<file path="config.mk">
export PLATFORM = ihp-sg13g2
export DESIGN_NAME = vvp_acc_flat
export DESIGN_NICKNAME = d
export VERILOG_FILES = /design/src/rtl/vvp_acc_if.sv /design/src/rtl/vvp_acc.sv /design/src/flat_wrapper.sv
export SDC_FILE = /design/constraint.sdc
export NUM_CORES = 1
export LEC_CHECK = 0
export ABC_CLOCK_PERIOD_IN_PS = 1750
export BUFFER_PORTS_ARGS = -buffer_cell sg13g2_buf_2
export CORE_AREA = 24 24 138 225
export CTS_CLUSTER_DIAMETER = 200
export CTS_CLUSTER_SIZE = 8
export DETAILED_ROUTE_END_ITERATION = 12
export DIE_AREA = 0 0 162 249
export GPL_ROUTABILITY_DRIVEN = 0
export PLACE_DENSITY = 0.72
export SLEW_MARGIN = 20
export SYNTH_ARGS = -nofsm -noshare
export SYNTH_HDL_FRONTEND = slang
export SYNTH_SLANG_ARGS = --single-unit
</file>
<file path="constraint.sdc">
create_clock -name clk -period 1.75 [get_ports clk]
set_input_delay 0.0875 -clock clk [delete_from_list [all_inputs] [get_ports clk]]
set_output_delay 0.0875 -clock clk [all_outputs]
set_load 0.005 [all_outputs]
</file>
<file path="src/rtl/vvp_acc_if.sv">
// Beat and result handshake bundle for one vvp_acc lane.
// Master is the lane controller/consumer side; slave is the accumulator.
interface vvp_acc_if #(
    parameter int SW = 8,
    parameter int OW = 32
);
    logic                 in_vld;
    logic                 in_rdy;
    logic signed [SW-1:0] S;
    logic                 sh;
    logic                 neg;
    logic                 last;
    logic                 out_vld;
    logic                 out_rdy;
    logic signed [OW-1:0] out;
    logic                 out_ovf;

    modport master (
        output in_vld, S, sh, neg, last, out_rdy,
        input  in_rdy, out_vld, out, out_ovf
    );

    modport slave (
        input  in_vld, S, sh, neg, last, out_rdy,
        output in_rdy, out_vld, out, out_ovf
    );
endinterface

</file>
<file path="src/rtl/vvp_acc.sv">
// Bit-serial Horner accumulator: acc = (acc << sh) +/- S per accepted beat,
// emitting the finished dot product with a sticky overflow flag.
module vvp_acc #(
    parameter int N  = 64,
    parameter int SW = $clog2(N) + 2,
    parameter int OW = 32
) (
    input logic      clk,
    input logic      rst,
    vvp_acc_if.slave bus
);

    typedef enum logic {
        IDLE,
        ACC
    } state_t;

    state_t               state, state_d;
    logic signed [OW-1:0] acc, acc_d;
    logic                 sticky, sticky_d;
    logic signed [OW-1:0] out_q, out_d;
    logic                 ovf_q, ovf_d;
    logic                 vld_q, vld_d;

    logic                 in_rdy;
    logic                 accept;
    logic        [OW-1:0] base;
    logic                 shift_ovf;
    logic signed [OW:0]   s_ext;
    logic signed [OW:0]   addend;
    logic        [OW+1:0] sum;
    logic                 add_ovf;
    logic                 ovf_beat;
    logic        [OW-1:0] nxt;

    assign in_rdy = !vld_q || bus.out_rdy;
    assign accept = bus.in_vld && in_rdy;

    // Datapath: S is widened to OW+1 so negating its most negative value is exact,
    // and the sum carries two guard bits so the add overflow test sees full precision.
    always_comb begin
        base      = '0;
        shift_ovf = 1'b0;
        if (state == ACC) begin
            if (bus.sh) begin
                base      = {acc[OW-2:0], 1'b0};
                shift_ovf = acc[OW-1] ^ acc[OW-2];
            end else begin
                base = acc;
            end
        end
        s_ext    = {{(OW + 1 - SW){bus.S[SW-1]}}, bus.S};
        addend   = bus.neg ? -s_ext : s_ext;
        sum      = {{2{base[OW-1]}}, base} + {addend[OW], addend};
        add_ovf  = (sum[OW+1] != sum[OW]) || (sum[OW] != sum[OW-1]);
        ovf_beat = shift_ovf || add_ovf;
        nxt      = sum[OW-1:0];
    end

    always_comb begin
        state_d  = state;
        acc_d    = acc;
        sticky_d = sticky;
        out_d    = out_q;
        ovf_d    = ovf_q;
        vld_d    = vld_q && !bus.out_rdy;
        if (accept) begin
            if (bus.last) begin
                out_d    = nxt;
                ovf_d    = sticky || ovf_beat;
                vld_d    = 1'b1;
                acc_d    = '0;
                sticky_d = 1'b0;
                state_d  = IDLE;
            end else begin
                acc_d    = nxt;
                sticky_d = sticky || ovf_beat;
                state_d  = ACC;
            end
        end
    end

    always_ff @(posedge clk) begin
        if (rst) begin
            state  <= IDLE;
            acc    <= '0;
            sticky <= 1'b0;
            out_q  <= '0;
            ovf_q  <= 1'b0;
            vld_q  <= 1'b0;
        end else begin
            state  <= state_d;
            acc    <= acc_d;
            sticky <= sticky_d;
            out_q  <= out_d;
            ovf_q  <= ovf_d;
            vld_q  <= vld_d;
        end
    end

    assign bus.in_rdy  = in_rdy;
    assign bus.out_vld = vld_q;
    assign bus.out     = out_q;
    assign bus.out_ovf = ovf_q;

endmodule

</file>
<file path="src/flat_wrapper.sv">
// flat-port wrapper written by rule: the top's interface ports become plain ports
module vvp_acc_flat 
#(
    parameter int N  = 64,
    parameter int SW = $clog2(N) + 2,
    parameter int OW = 32
)
  (clk, rst, bus_in_vld, bus_S, bus_sh, bus_neg, bus_last, bus_out_rdy, bus_in_rdy, bus_out_vld, bus_out, bus_out_ovf);
  vvp_acc_if #(.SW(SW), .OW(OW)) bus_i ();
  input logic clk;
  input logic rst;
  input wire logic [$bits(bus_i.in_vld)-1:0] bus_in_vld;
  input wire logic [$bits(bus_i.S)-1:0] bus_S;
  input wire logic [$bits(bus_i.sh)-1:0] bus_sh;
  input wire logic [$bits(bus_i.neg)-1:0] bus_neg;
  input wire logic [$bits(bus_i.last)-1:0] bus_last;
  input wire logic [$bits(bus_i.out_rdy)-1:0] bus_out_rdy;
  output wire logic [$bits(bus_i.in_rdy)-1:0] bus_in_rdy;
  output wire logic [$bits(bus_i.out_vld)-1:0] bus_out_vld;
  output wire logic [$bits(bus_i.out)-1:0] bus_out;
  output wire logic [$bits(bus_i.out_ovf)-1:0] bus_out_ovf;
  assign bus_i.in_vld = bus_in_vld;
  assign bus_i.S = bus_S;
  assign bus_i.sh = bus_sh;
  assign bus_i.neg = bus_neg;
  assign bus_i.last = bus_last;
  assign bus_i.out_rdy = bus_out_rdy;
  assign bus_in_rdy = bus_i.in_rdy;
  assign bus_out_vld = bus_i.out_vld;
  assign bus_out = bus_i.out;
  assign bus_out_ovf = bus_i.out_ovf;
  vvp_acc #(.N(N), .SW(SW), .OW(OW)) u_core (.clk(clk), .rst(rst), .bus(bus_i));
endmodule
</file>
<file path="ihp-sg13g2_excerpts/config.mk">
# From ihp-sg13g2/config.mk (excerpt)
# The design's config.mk overrides what is set with ?=.
export DONT_USE_CELLS += \
sg13g2_lgcp_1 \
sg13g2_sighold \
sg13g2_slgcp_1 \
sg13g2_dfrbp_2
export CORE_MARGIN ?= 17.5
export PLACE_DENSITY ?= 0.65
export MIN_ROUTING_LAYER    ?= Metal2
export MAX_ROUTING_LAYER    ?= Metal5
</file>
<file path="ihp-sg13g2_excerpts/tech.lef">
# From ihp-sg13g2/lef/sg13g2_tech.lef (excerpt)
LAYER Metal1
  TYPE ROUTING ;
  DIRECTION HORIZONTAL ;
  PITCH 0.42 ;
  WIDTH 0.16 ;
END Metal1
LAYER Metal2
  TYPE ROUTING ;
  DIRECTION VERTICAL ;
  PITCH 0.48 ;
  WIDTH 0.20 ;
END Metal2
LAYER Metal3
  TYPE ROUTING ;
  DIRECTION HORIZONTAL ;
  PITCH 0.42 ;
  WIDTH 0.20 ;
END Metal3
LAYER Metal4
  TYPE ROUTING ;
  DIRECTION VERTICAL ;
  PITCH 0.48 ;
  WIDTH 0.20 ;
END Metal4
LAYER Metal5
  TYPE ROUTING ;
  DIRECTION HORIZONTAL ;
  PITCH 0.42 ;
  WIDTH 0.20 ;
END Metal5
# From ihp-sg13g2/lef/sg13g2_stdcell.lef (excerpt)
SITE CoreSite
  CLASS CORE ;
  SIZE 0.48 BY 3.78 ;
END CoreSite
</file>
<file path="ihp-sg13g2_excerpts/setRC.tcl">
# From ihp-sg13g2/setRC.tcl (excerpt)
# Resistance in kohm and capacitance in pF, per um of wire. Final timing uses extracted values instead.
set_layer_rc -layer Metal2 -resistance 2.53519E-03 -capacitance 1.69121E-04
set_layer_rc -layer Metal3 -resistance 1.54329E-03 -capacitance 1.82832E-04
set_layer_rc -layer Metal4 -resistance 6.31424E-04 -capacitance 1.66454E-04
set_layer_rc -layer Metal5 -resistance 6.84051E-04 -capacitance 8.57431E-05
set_wire_rc -signal -resistance 2.07259E-03 -capacitance 1.73072E-04
set_wire_rc -clock -resistance 2.48603E-03 -capacitance 1.44812E-04
</file>
<file path="ihp-sg13g2_excerpts/cells.lib">
/* Excerpt of the cell library that the flow read, with its values unchanged. It holds, for a
   selection of cell families, the type with the most total area after synthesis (run 1). Some cells
   of the worst setup path after layout (run 1) are included. Some of that path's arcs have their
   delay table, with only the index points near the path's slews and loads. Where several tables fit
   an arc's edges, the slowest sets its delay; tables that set no delay on this path are left out.
   Everything else is left out. */
/* ihp-sg13g2/lib/sg13g2_stdcell_typ_1p20V_25C.lib */
library (sg13g2_stdcell_typ_1p20V_25C) {
  delay_model : table_lookup;
  capacitive_load_unit (1,pf);
  leakage_power_unit : "1pW";
  time_unit : "1ns";
  voltage_unit : "1V";
  input_threshold_pct_fall : 50;
  input_threshold_pct_rise : 50;
  nom_temperature : 25;
  nom_voltage : 1.2;
  output_threshold_pct_fall : 50;
  output_threshold_pct_rise : 50;
  slew_lower_threshold_pct_fall : 20;
  slew_lower_threshold_pct_rise : 20;
  slew_upper_threshold_pct_fall : 80;
  slew_upper_threshold_pct_rise : 80;
  operating_conditions (sg13g2_stdcell_typ_1p20V_25C) {
    process : 1;
    temperature : 25;
    voltage : 1.2;
  }
  lu_table_template (TIMING_DELAY_7x7ds1) {
    variable_1 : input_net_transition;
    variable_2 : total_output_net_capacitance;
  }
  cell (sg13g2_a221oi_1) {
    area : 14.5152;
    pin (Y) {
      direction : "output";
      function : "!((A1*A2)+(B1*B2)+C1)";
      timing () {
        related_pin : "A2";
        timing_sense : negative_unate;
        timing_type : combinational;
        when : "(A1 * B1 * !B2 * !C1)";
        cell_rise (TIMING_DELAY_7x7ds1) {
          index_1 ("0.0186, 0.0966");
          index_2 ("0.001, 0.0234");
          values ( \
            "0.118621, 0.318279", \
            "0.148888, 0.349803" \
          );
        }
      }
    }
    pin (A1) {
      direction : "input";
      capacitance : 0.00296655;
      rise_capacitance : 0.00294125;
      fall_capacitance : 0.00299185;
    }
    pin (A2) {
      direction : "input";
      capacitance : 0.00300247;
      rise_capacitance : 0.00305076;
      fall_capacitance : 0.00295419;
    }
    pin (B1) {
      direction : "input";
      capacitance : 0.00292453;
      rise_capacitance : 0.00291621;
      fall_capacitance : 0.00293285;
    }
    pin (B2) {
      direction : "input";
      capacitance : 0.00302059;
      rise_capacitance : 0.00308525;
      fall_capacitance : 0.00295594;
    }
    pin (C1) {
      direction : "input";
      capacitance : 0.0028559;
      rise_capacitance : 0.00293337;
      fall_capacitance : 0.00277843;
    }
  }
  cell (sg13g2_dfrbpq_1) {
    area : 48.9888;
    cell_leakage_power : 510.516;
    pin (Q) {
      direction : "output";
      function : "IQ";
    }
    pin (CLK) {
      direction : "input";
      capacitance : 0.00276968;
      rise_capacitance : 0.00296935;
      fall_capacitance : 0.00253673;
    }
    pin (D) {
      direction : "input";
      capacitance : 0.00141962;
      rise_capacitance : 0.00140953;
      fall_capacitance : 0.00142972;
    }
    pin (RESET_B) {
      direction : "input";
      capacitance : 0.00508666;
      rise_capacitance : 0.00509659;
      fall_capacitance : 0.00507838;
    }
    ff (IQ,IQN) {
      clear : "RESET_B'";
      clocked_on : "CLK";
      next_state : "D";
    }
  }
  cell (sg13g2_mux2_1) {
    area : 18.144;
    pin (X) {
      direction : "output";
      function : "(!S*A0)+(S*A1)";
      timing () {
        related_pin : "A0";
        timing_sense : positive_unate;
        timing_type : combinational;
        cell_fall (TIMING_DELAY_7x7ds1) {
          index_1 ("0.0186, 0.0966, 0.174");
          index_2 ("0.001, 0.0234");
          values ( \
            "0.0971854, 0.171616", \
            "0.128783, 0.204304", \
            "0.152721, 0.23051" \
          );
        }
      }
    }
    pin (A0) {
      direction : "input";
      capacitance : 0.00278055;
      rise_capacitance : 0.00282301;
      fall_capacitance : 0.00273808;
    }
    pin (A1) {
      direction : "input";
      capacitance : 0.00288461;
      rise_capacitance : 0.0029269;
      fall_capacitance : 0.00284232;
    }
    pin (S) {
      direction : "input";
      capacitance : 0.00505031;
      rise_capacitance : 0.00509659;
      fall_capacitance : 0.00500403;
    }
  }
  cell (sg13g2_nand2_1) {
    area : 7.2576;
    cell_leakage_power : 81.2456;
    pin (Y) {
      direction : "output";
      function : "!(A*B)";
    }
    pin (A) {
      direction : "input";
      capacitance : 0.00288593;
      rise_capacitance : 0.00292764;
      fall_capacitance : 0.00284422;
    }
    pin (B) {
      direction : "input";
      capacitance : 0.00297812;
      rise_capacitance : 0.00309603;
      fall_capacitance : 0.0028602;
    }
  }
  cell (sg13g2_nand3_1) {
    area : 9.072;
    pin (Y) {
      direction : "output";
      function : "!(A*B*C)";
      timing () {
        related_pin : "B";
        timing_sense : negative_unate;
        timing_type : combinational;
        cell_fall (TIMING_DELAY_7x7ds1) {
          index_1 ("0.0186, 0.0966, 0.174");
          index_2 ("0.001, 0.0234");
          values ( \
            "0.0533148, 0.188643", \
            "0.0793009, 0.223065", \
            "0.0964369, 0.254611" \
          );
        }
      }
    }
    pin (A) {
      direction : "input";
      capacitance : 0.00287977;
      rise_capacitance : 0.00291574;
      fall_capacitance : 0.0028438;
    }
    pin (B) {
      direction : "input";
      capacitance : 0.00300949;
      rise_capacitance : 0.00311491;
      fall_capacitance : 0.00290407;
    }
    pin (C) {
      direction : "input";
      capacitance : 0.00297917;
      rise_capacitance : 0.00310025;
      fall_capacitance : 0.00285809;
    }
  }
  cell (sg13g2_o21ai_1) {
    area : 9.072;
    cell_leakage_power : 126.64;
    pin (Y) {
      direction : "output";
      function : "!((A1+A2)*B1)";
    }
    pin (A1) {
      direction : "input";
      capacitance : 0.00337155;
      rise_capacitance : 0.00346418;
      fall_capacitance : 0.00327892;
    }
    pin (A2) {
      direction : "input";
      capacitance : 0.0033406;
      rise_capacitance : 0.00352754;
      fall_capacitance : 0.00315366;
    }
    pin (B1) {
      direction : "input";
      capacitance : 0.00320963;
      rise_capacitance : 0.00329962;
      fall_capacitance : 0.00311964;
    }
  }
  cell (sg13g2_or4_1) {
    area : 14.5152;
    pin (X) {
      direction : "output";
      function : "(A+B+C+D)";
      timing () {
        related_pin : "C";
        timing_sense : positive_unate;
        timing_type : combinational;
        cell_rise (TIMING_DELAY_7x7ds1) {
          index_1 ("0.0186, 0.0966");
          index_2 ("0.001, 0.0234, 0.039");
          values ( \
            "0.0632132, 0.130249, 0.173918", \
            "0.102769, 0.170499, 0.214187" \
          );
        }
      }
    }
    pin (A) {
      direction : "input";
      capacitance : 0.00258785;
      rise_capacitance : 0.00260102;
      fall_capacitance : 0.00257468;
    }
    pin (B) {
      direction : "input";
      capacitance : 0.00249715;
      rise_capacitance : 0.00253225;
      fall_capacitance : 0.00246206;
    }
    pin (C) {
      direction : "input";
      capacitance : 0.00246439;
      rise_capacitance : 0.00251537;
      fall_capacitance : 0.00241342;
    }
    pin (D) {
      direction : "input";
      capacitance : 0.00238229;
      rise_capacitance : 0.00248657;
      fall_capacitance : 0.00227801;
    }
  }
}
</file>
==> Use of the excerpt's cells after synthesis (run 1) <==
{ "synth_cells_by_type": {"columns": ["cell", "n", "area_um2"], "rows": [
  ["dfrbpq_1", 68, 3331.2],
  ["nand2_1", 116, 841.9],
  ["o21ai_1", 70, 635.0],
  ["nand3_1", 58, 526.2],
  ["mux2_1", 20, 362.9],
  ["a221oi_1", 19, 275.8],
  ["or4_1", 16, 232.2],
  ["other types (28)", 479, 4818.3],
  ["all cells", 846, 11023.5]
]} }

==> Slew, load and delay along the final worst setup path (run 1) <==
Extracted parasitics: loads include the wires, and delays are computed at the effective capacitance, not at the whole load.
{ "layout_launch": {"kind": "register -> register", "launch_clk_at_ns": 0.2991} }
{ "layout_path_arcs": {"columns": ["cell", "pins", "edges", "input_wire_delay_ns", "input_transition_ns", "fanout", "load_pF", "arc_delay_ns", "t_out_ns"], "rows": [
  ["dfrbpq_2", "CLK -> Q", "rise -> fall", 0.0000, 0.0286, 3, 0.0177, 0.1942, 0.4933],
  ["mux2_1", "A0 -> X", "fall -> fall", 0.0004, 0.0399, 3, 0.0116, 0.1411, 0.6348],
  ["a21o_1", "A1 -> X", "fall -> fall", 0.0001, 0.0587, 1, 0.0043, 0.1168, 0.7518],
  ["a221oi_1", "A2 -> Y", "fall -> rise", 0.0000, 0.0308, 2, 0.0100, 0.2038, 0.9556],
  ["nand4_1", "A -> Y", "rise -> fall", 0.0001, 0.1869, 2, 0.0097, 0.1830, 1.1387],
  ["a22oi_1", "B2 -> Y", "fall -> rise", 0.0001, 0.1569, 2, 0.0132, 0.1734, 1.3123],
  ["buf_2", "A -> X", "rise -> rise", 0.0002, 0.1513, 2, 0.0243, 0.1470, 1.4595],
  ["nand4_1", "D -> Y", "rise -> fall", 0.0007, 0.0624, 1, 0.0126, 0.1908, 1.6510],
  ["buf_4", "A -> X", "fall -> fall", 0.0003, 0.1814, 2, 0.0084, 0.1316, 1.7828],
  ["nor3_2", "C -> Y", "fall -> rise", 0.0001, 0.0285, 4, 0.0180, 0.1263, 1.9092],
  ["buf_2", "A -> X", "rise -> rise", 0.0003, 0.1448, 2, 0.0098, 0.1225, 2.0320],
  ["or4_1", "C -> X", "rise -> rise", 0.0001, 0.0363, 1, 0.0046, 0.0829, 2.1150],
  ["nand3_1", "B -> Y", "rise -> fall", 0.0000, 0.0344, 1, 0.0055, 0.0860, 2.2010]
]} }
{ "layout_path_end": {"arrival_time_ns": 2.2011, "required_ns": 1.9131, "slack_ns": -0.2881} }

==> results.yml, run 1 <==
outcome:
  status: "complete, but fails checks"
  violations: "fanout limit, setup timing"
yosys:
  ys_ff_latch: 68
  synth_area_leader_cell: "dfrbpq_1"
  syn_inst: 846
  yosysSeqAreaShare_pct: 30.2
  synth.avg_cell_area_um2: 13.0
  yosys-top-cells-count: "nand2_1 (116), nor2_1 (75), o21ai_1 (70), dfrbpq_1 (68), nand3_1 (58)"
  synth_top_area_share_pct: 30.2
  synthTopCellsByArea: "dfrbpq_1 (30%), nand2_1 (7.6%), o21ai_1 (5.8%), nor2_1 (4.9%), nand3_1 (4.8%)"
  yosys_most_used_dff: "dfrbpq_1"
  synth_most_common_cell: "nand2_1"
  ys_types: 35
  ys_warn_count: 1
  netlist_area_um2: 11000
pwr:
  ir_drop_v: 0.00603
  p_int_mw: 3.94
  power_switching_mw: 1.09
  p_leak_nw: 528
  finalPower_mw: 5.03
  power_frac_comb_pct: 15.1
  power.density_nw_per_um2: 323
  p_seq_share_pct: 44.7
  switching_share_pct: 21.6
  power_frac_clock_pct: 40.2
cts:
  numCtsBuffers: 17
  clk_pin_slew_worst_paths_ps: 30
  cts_root_buf: "buf_8"
  cts_tree: "done"
  cts.sink_count: 68
  cts_max_level: 4
  clockBufferDepth: 2
  clock_latency_ps: 300
critical_path:
  reg2reg_to: "u_core.acc[31]"
  critPathRequiredTime_ps: 1910
  r2r_slack_ps: -290
  start_kind: "register"
  crit_fanout: 4
  r2r_cells: 12
  critPathLaunch: "u_core.acc[4]"
  end_kind: "register"
  r2r_start: "u_core.acc[4]"
  arrival_ps: 2200
  critPathKind: "register to register"
  crit_path_end: "u_core.acc[31]"
die:
  fp.dieW_um: 162
  core_um2: 22400
  nWellTaps: 0
  dieArea_um2: 40300
  fp.dieH_um: 249
  start_util_pct: 49.3
  boundaryPins: 50
  fp-row-count: 52
global_routing:
  grt_use_total_pct: 9.94
  antenna_found_initial: 0
  grt-ovfl-total: 0
  grt_max_degree: 17
  first_global_vias: 7078
  grt_pass1_wl_um: 46100
timing:
  worst_slack_ps: -288
  hold_viol_final: 0
  skew_ps: 5.78
  slew_viol_final: 0
  setup_viol: 56
  period_needed_ps: 2040
  hold_slack_ps: 60.3
  fin_crit_sh_pct: 116
  tightest_slew_ps: 319
  drv_fanout: 1
  relSlewSlack_pct: 87.3
  fmax_mhz: 491
  grt_setup_unrepaired: "true"
routing:
  dr_total_vias: 7840
  ant_nets: 0
  wire_per_inst_um: 24.0
  dr.pass1.iters: 5
  via_per_inst: 6.25
  drt_iter0_markers: 710
  drc_errors: 0
  wl_um: 30100
cells_and_area:
  drive_above_1_share_pct: 16.2
  n_antenna_cell: 0
  fin_util_pct: 69.7
  fillers: 1117
  regArea_um2: 3340
  fin_cells: 1254
  nNetsFinal: 1259
  multi_input_area_um2: 7000
  synthToLayoutAreaGrowth_pct: 41.4
place:
  place_ws_ps: -337
  dp.cells: 1175
  port_buffers: 49
  hpwl_um: 22500
worst_hold_path:
  min_from: "bus_out_rdy"
  hp-class: "input pin to register"
job:
  max_cap_viol_count: 0
routing by layer:
| layer | wire length [um] | vias to the layer above | GRT usage [%] |
|---|---|---|---|
| Metal1 | - | 3818 | - |
| Metal2 | 15800 | 3526 | 28.5 |
| Metal3 | 10600 | 492 | 12.4 |
| Metal4 | 3620 | 4 | 0.882 |
| Metal5 | 33 | - | 0 |
cell usage in the layout, fill, tap and decap left out, drive strengths merged, types with 7 or more instances in the layout:
cell	netlist	layout
nor2	75	75
xor2	7	7
nand3b	8	8
nor4	11	11
buf	82	407
a221oi	19	19
nand2b	16	16
or4	16	16
or2	10	10
nor2b	11	11
nand4	42	42
nand2	116	116
a21oi	47	47
tiehi	1	68
and2	39	39
nand3	58	58
and3	8	8
o21ai	70	70
dfrbpq	68	68
inv	13	25
and4	12	12
a21o	27	27
nor3	16	16
a22oi	21	21
xnor2	18	18
or3	15	15
mux2	20	20
final cells by class:
type | count | area share [%]
multi-input cells | 682 | 44.9
clock buffers | 17 | 4.81
clock inverters | 12 | 0.419
inverters | 13 | 0.465
tie cells | 68 | 3.17
repair buffers | 394 | 24.9
flip-flops and latches | 68 | 21.4
registers in the layout, indices dropped and copies added, names as in the netlist:
name,flops
u_core.acc,32
u_core.bus.out,32
u_core.bus.out_ovf,1
u_core.bus.out_vld,1
u_core.state,1
u_core.sticky,1
timing repair:
action / in CTS / in global routing
endpoints found under the setup margin: 54 / 56
pin swaps: 88 / 74
hold buffers: 4 / 0
resized for setup: 55 / 36
setup buffers: 37 / 22
hold endpoints to repair: 3 / 0
cloned: 0 / 0
power groups by stage:
stage | clock network (mW) | logic (mW) | registers, mW
floorplan | 0 | 0.410 | 2.25
global placement | 0 | 0.674 | 2.26
detailed placement | 0 | 0.682 | 2.26
CTS | 2.04 | 0.723 | 2.25
global route | 2.11 | 0.837 | 2.25
finish | 2.02 | 0.762 | 2.25
cells by family (layout without fill, tap and decap cells):
group | count (synthesis) | in the layout | synth area share (%)
other | 1 | 68 | 0.0658
multiplexers | 20 | 20 | 3.29
AO/OA/AOI/OAI | 184 | 184 | 17.4
flip-flops | 68 | 68 | 30.2
XOR/XNOR | 25 | 25 | 3.29
buffers and inverters | 95 | 436 | 7.75
AND/OR/NAND/NOR | 453 | 453 | 38.0
worst min-delay path by stage:
stage | endpoint | cells after the start | slack [ps]
finish | u_core.bus.out_vld | 3 | 60
floorplan | u_core.bus.out_vld | 2 | 200
CTS | u_core.bus.out_vld | 3 | 40
detailed placement | u_core.bus.out_ovf | 2 | 270
global placement | u_core.bus.out_ovf | 2 | 270
global route | u_core.bus.out_vld | 3 | 60
metrics by stage:
step | area [um^2] | setup TNS (ps)
after detailed placement | 13700 | -11660
after floorplan | 11600 | -982
after CTS | 15200 | -7470
after global routing | 15600 | -19330
final | 15600 | -11490
after global placement | 13700 | -10750
worst max-delay path, stage by stage (launching register included):
cell and delay (ps):
dfrbpq_2 190, mux2_1 140, a21o_1 120, a221oi_1 200
nand4_1 180, a22oi_1 170, buf_2 150, nand4_1 190
buf_4 130, nor3_2 130, buf_2 120, or4_1 80
nand3_1 90
Power figures use the tool's default switching activity.
==> inputs of run 2 (changes only) <==
--- a/config.mk
+++ b/config.mk
@@ -8,6 +8,7 @@
 export ABC_CLOCK_PERIOD_IN_PS = 1750
 export BUFFER_PORTS_ARGS = -buffer_cell sg13g2_buf_2
 export CORE_AREA = 24 24 138 225
+export CTS_BUF_LIST = sg13g2_buf_8
 export CTS_CLUSTER_DIAMETER = 200
 export CTS_CLUSTER_SIZE = 8
 export DETAILED_ROUTE_END_ITERATION = 12
==> results.yml, run 2 (synthesis gave the netlist of run 1 again) <==
critical_path:
  start_kind: "register"
  r2r_slack_ps: -210
  critPathRequiredTime_ps: 1820
  r2r_start: "u_core.acc[4]"
  reg2reg_to: "u_core.bus.out[29]"
  crit_fanout: 6
  end_kind: "register"
  r2r_cells: 12
  arrival_ps: 2030
  critPathKind: "register to register"
routing:
  wl_metal2_um: 15400
  drc_errors: 0
  ant_nets: 0
  wl_um: 29000
  wl_metal4_um: 3270
  via_per_inst: 6.25
  wl_metal3_um: 10200
  dr.pass1.iters: 5
  wire_per_inst_um: 23.5
  dr_total_vias: 7703
  drt_iter0_markers: 672
die:
  nWellTaps: 0
  fp-row-count: 52
  dieArea_um2: 40300
  boundaryPins: 50
  core_um2: 22400
  start_util_pct: 49.3
  fp.dieW_um: 162
  fp.dieH_um: 249
timing:
  slew_viol_final: 0
  period_needed_ps: 1960
  grt_setup_unrepaired: "true"
  drv_fanout: 1
  fmax_mhz: 510
  hold_viol_final: 0
  fin_crit_sh_pct: 112
  worst_slack_ps: -209
  setup_viol: 54
  skew_ps: 5.54
  tightest_slew_ps: 323
  relSlewSlack_pct: 87.1
cts:
  cts_hold_buf: 0
  numCtsBuffers: 17
  clock_latency_ps: 230
  cts_max_level: 4
  cts_tree: "done"
  clockBufferDepth: 2
  cts.sink_count: 68
  cts_root_buf: "buf_8"
  clk_pin_slew_worst_paths_ps: 30
pwr:
  p_seq_share_pct: 53.1
  p_int_mw: 3.27
  switching_share_pct: 22.6
  ir_drop_v: 0.0160
  power_frac_clock_pct: 29.3
  power_switching_mw: 0.955
  p_leak_nw: 546
  power.density_nw_per_um2: 284
  power_frac_comb_pct: 17.6
worst_hold_path:
  worstHoldPathCells: 2
  min_from: "rst"
  hp-class: "input pin to register"
  min_to: "u_core.bus.out_ovf"
cells_and_area:
  layout.cells.most_common: "buf_1"
  synthToLayoutAreaGrowth_pct: 34.9
  n_antenna_cell: 0
  layout_common_cells: "buf_1 (237), nand2_1 (113), buf_2 (99)"
  regArea_um2: 3340
  fin_util_pct: 66.5
  drive_above_1_share_pct: 15.7
  design_area_um2: 14900
  fillers: 1210
  multi_input_area_um2: 6990
  nNetsFinal: 1238
place:
  place_area_um2: 13700
  hpwl_um: 22500
  port_buffers: 49
global_routing:
  grt_max_degree: 17
  first_global_vias: 6976
  antenna_found_initial: 0
  grt_pass1_wl_um: 45500
  grt-ovfl-total: 0
  grt_use_total_pct: 9.78
job:
  max_cap_viol_count: 0
outcome:
  violations: "fanout limit, setup timing"
  status: "complete, but fails checks"
==> run 2: worst max path at each step <==
stage                        from  depth (start not counted)  slack [ps]                  to
floorplan                  bus_sh                         15        -120  u_core.bus.out[13]
global placement         bus_S[0]                         12        -320  u_core.bus.out_ovf
detailed placement       bus_S[0]                         13        -340      u_core.acc[31]
CTS                 u_core.acc[4]                         12        -200      u_core.acc[31]
global route        u_core.acc[4]                         13        -350      u_core.acc[28]
finish              u_core.acc[4]                         12        -210  u_core.bus.out[29]
==> run 2: layer usage <==
metal	vias to the layer above	global-route usage (%)	part of all wire (%)
Metal2	3433	28.0	53
Metal4	7	0.804	11
Metal1	3774	-	-
Metal5	-	0	0.22
Metal3	489	12.2	35
==> run 2: repair_timing <==
action | 4_1_cts | 5_1_grt
gates resized for setup | 56 | 25
endpoints found under the setup margin | 54 | 56
pin swaps | 82 | 59
setup buffers | 28 | 12
==> run 2: power by group through the flow <==
| stage | Sequential, mW | Clock [mW] | Combinational (mW) |
|---|---|---|---|
| 2_1_floorplan | 2.25 | 0 | 0.410 |
| 3_3_place_gp | 2.26 | 0 | 0.674 |
| 3_5_place_dp | 2.26 | 0 | 0.682 |
| 4_1_cts | 2.24 | 1.26 | 0.716 |
| 5_1_grt | 2.25 | 1.33 | 0.816 |
| 6_report | 2.24 | 1.23 | 0.743 |
==> run 2: area by class of cell <==
type                            instances  share of cell area (%)
Multi-Input combinational cell        682                    47.0
Clock buffer                           17                    2.70
Inverter                               13                   0.488
Tie cell                               68                    3.32
Clock inverter                         12                   0.439
Sequential cell                        68                    22.4
Timing Repair Buffer                  373                    23.6
==> run 2: worst max-delay path, cell delays in order (launching register included) <==
cell and delay, ps:
dfrbpq_2 190, mux2_1 140, a21o_1 120, a221oi_1 200
nand3_1 130, o21ai_1 180, buf_2 140, buf_8 80
and3_1 130, a21oi_2 80, buf_8 100, a21o_1 120
a221oi_1 190
==> run 2: through the flow <==
step	setup WS (ps)	hold slack (ps)	TNS [ps]	cells	total power [mW]
final	-209	48.3	-7560	1233	4.22
after global routing	-354	25.0	-15750	1233	4.39
after CTS	-204	21.7	-7200	1228	4.22
after detailed placement	-337	274	-11660	1175	2.95
after global placement	-317	268	-10750	1175	2.94
after floorplan	-122	198	-982	913	2.66
==> inputs of run 3 (changes only) <==
--- a/config.mk
+++ b/config.mk
@@ -5,16 +5,17 @@
 export SDC_FILE = /design/constraint.sdc
 export NUM_CORES = 1
 export LEC_CHECK = 0
+export ABC_AREA = 1
 export ABC_CLOCK_PERIOD_IN_PS = 1750
 export BUFFER_PORTS_ARGS = -buffer_cell sg13g2_buf_2
-export CORE_AREA = 24 24 138 225
+export CORE_AREA = 24 24 123 199
 export CTS_BUF_LIST = sg13g2_buf_8
 export CTS_CLUSTER_DIAMETER = 200
 export CTS_CLUSTER_SIZE = 8
 export DETAILED_ROUTE_END_ITERATION = 12
-export DIE_AREA = 0 0 162 249
+export DIE_AREA = 0 0 147 223
 export GPL_ROUTABILITY_DRIVEN = 0
-export PLACE_DENSITY = 0.72
+export PLACE_DENSITY_LB_ADDON = 0.05
 export SLEW_MARGIN = 20
 export SYNTH_ARGS = -nofsm -noshare
 export SYNTH_HDL_FRONTEND = slang
==> results.yml, run 3 <==
die:
  fp.dieW_um: 147
  fp-row-count: 45
  fp.dieH_um: 223
  dieArea_um2: 32800
  boundaryPins: 50
  nWellTaps: 0
  core_um2: 16800
  start_util_pct: 49.2
critical_path:
  r2r_start: "u_core.state"
  critPathRequiredTime_ps: 1850
  critical_path.most_common_cell: "nand2_2"
  r2r_slack_ps: -1280
  reg2reg_to: "u_core.sticky"
  arrival_ps: 3140
  crit_fanout: 4
  end_kind: "register"
  critPathKind: "register to register"
  start_kind: "register"
  r2r_cells: 42
  cpMaxStageDelayCell: "dfrbpq_2"
  critPathMaxStageDelay_ps: 200
global_routing:
  first_global_vias: 4841
  grt_use_total_pct: 7.71
  grt_pass1_wl_um: 28900
  grt_max_degree: 17
  grt-ovfl-total: 0
  antenna_found_initial: 0
yosys:
  synthTopCellsByArea: "dfrbpq_1 (40%), nand2_1 (11%), nand2_2 (4.7%), xnor2_1 (4.7%), a21oi_1 (4.7%)"
  synth_compound_area_share_pct: 14.0
  netlist_area_um2: 8270
  synth_most_common_cell: "nand2_1"
  synth_area_leader_cell: "dfrbpq_1"
  yosys.area_share.xor_xnor_pct: 8.95
  synth.avg_cell_area_um2: 13.5
  syn_inst: 613
  ys_warn_count: 1
  synthMuxAreaShare_pct: 0
  yosys-top-cells-count: "nand2_1 (129), dfrbpq_1 (68), inv_1 (58), nor2_1 (49), a21oi_1 (43)"
  ys_types: 30
  synth_comb_area_leader: "simple AND/OR/NAND/NOR gates"
  synth_top_area_share_pct: 40.3
  yosys.area_share.simple_pct: 28.8
  yosysSeqAreaShare_pct: 40.3
  ys_ff_latch: 68
  yosys_most_used_dff: "dfrbpq_1"
worst_hold_path:
  min_to: "u_core.bus.out_vld"
  min_from: "bus_in_vld"
  hp-class: "input pin to register"
  worstHoldPathCells: 3
pwr:
  power_switching_mw: 0.830
  power_frac_clock_pct: 30.1
  p_int_mw: 3.19
  p_leak_nw: 408
  ir_drop_v: 0.00370
  power_frac_comb_pct: 13.9
  switching_share_pct: 20.6
  power.density_nw_per_um2: 359
  p_seq_share_pct: 56.0
timing:
  worst_slack_ps: -1280
  fmax_mhz: 330
  skew_ps: 6.72
  hold_viol_final: 0
  setup_tns_ps: -38420
  tightest_slew_ps: 342
  slew_viol_final: 0
  period_needed_ps: 3030
  drv_fanout: 1
  setup_viol: 46
  relSlewSlack_pct: 86.4
  grt_setup_unrepaired: "true"
  fin_crit_sh_pct: 173
place:
  hpwl_um: 13300
  port_buffers: 49
  place_ws_ps: -1310
routing:
  wl_um: 17500
  drt_iter0_markers: 274
  wl_metal2_um: 10200
  dr.pass1.iters: 4
  via_per_inst: 5.07
  wl_metal3_um: 6260
  wire_per_inst_um: 18.4
  drc_errors: 0
  top_layer: "Metal4"
  dr_total_vias: 4820
  wl_metal4_um: 1070
  ant_nets: 0
outcome:
  violations: "fanout limit, setup timing"
  status: "complete, but fails checks"
cts:
  cts_max_level: 4
  clock_latency_ps: 230
  clk_pin_slew_worst_paths_ps: 30
  numCtsBuffers: 17
  cts.sink_count: 68
  clockBufferDepth: 2
  cts_tree: "done"
  cts_root_buf: "buf_8"
cells_and_area:
  synthToLayoutAreaGrowth_pct: 35.4
  layout.cells.most_common: "buf_1"
  nNetsFinal: 952
  fillers: 908
  layout_common_cells: "buf_1 (197), nand2_1 (119), inv_1 (73)"
  fin_util_pct: 66.6
  n_antenna_cell: 0
  drive_above_1_share_pct: 18.5
job:
  max_cap_viol_count: 0
==> run 3: changes by cell type in the layout (fill, tap and decap cells not counted), moves of 23 or more <==
| cell | delta |
|---|---|
| nor2_1 | -25 |
| nand2_2 | +43 |
| nand4_1 | -40 |
| and2_1 | -37 |
| o21ai_1 | -29 |
| buf_2 | -35 |
| buf_1 | -40 |
| inv_1 | +49 |
| nand3_1 | -36 |
| a21o_1 | -23 |
==> run 3: worst max-delay path by stage <==
stage                 startpoint            endpoint  depth (start not counted)
detailed placement  u_core.state  u_core.bus.out[30]                         33
global route        u_core.state  u_core.bus.out[30]                         38
finish              u_core.state       u_core.sticky                         42
CTS                 u_core.state       u_core.sticky                         41
global placement    u_core.state  u_core.bus.out[30]                         33
floorplan           u_core.state       u_core.sticky                         39
==> run 3: layout make-up <==
type,count,area [um^2],share of cell area [%]
Clock buffer,17,401,3.58
Clock inverter,15,81.6,0.729
Inverter,62,348,3.11
Multi-Input combinational cell,453,4390,39.2
Sequential cell,68,3330,29.8
Tie cell,68,494,4.41
Timing Repair Buffer,267,2150,19.2
==> run 3: cell families after synthesis <==
| kind of cell | count (synthesis) |
|---|---|
| AOI/OAI and AO/OA | 119 |
| xor gates and xnor gates | 51 |
| buffers and inverters | 91 |
| DFF | 68 |
| other | 1 |
| and+or+nand+nor | 283 |
==> run 3: metrics by stage <==
step | std cells | hold WS (ps) | power, mW | cell area [um^2]
finish | 950 | 84.5 | 4.02 | 11200
global route | 950 | 94.1 | 4.19 | 11200
CTS | 986 | 67.7 | 4.04 | 11300
detailed placement | 882 | 289 | 2.79 | 10200
global placement | 882 | 286 | 2.78 | 10200
floorplan | 680 | 202 | 2.59 | 8770
==> run 3: critical path: cells and delay by family (launching register included) <==
kind / cells / cell delay [ps]
simple gates: 33 / 1910
flops: 1 / 200
buf+inv: 4 / 320
compound gates: 5 / 490
==> run 3: power by group through the flow <==
stage / combinational, mW / sequential [mW] / clock, mW
2_1_floorplan: 0.326 / 2.26 / 0
3_3_place_gp: 0.514 / 2.27 / 0
3_5_place_dp: 0.525 / 2.27 / 0
4_1_cts: 0.554 / 2.25 / 1.23
5_1_grt: 0.625 / 2.26 / 1.30
6_report: 0.559 / 2.25 / 1.21
==> run 3: what timing repair did <==
| item | 4_1_cts | 5_1_grt |
|---|---|---|
| setup endpoints to repair | 44 | 49 |
| pin swaps | 18 | 21 |
| hold buffers | 0 | 0 |
| setup buffers | 79 | 11 |
| gates resized for setup | 17 | 29 |
==> run 3: routing by layer <==
metal / track usage (%) / up-vias
Metal3: 9.79 / 152
Metal1: - / 2606
Metal4: 0.695 / 0
Metal5: 0 / -
Metal2: 22.0 / 2062
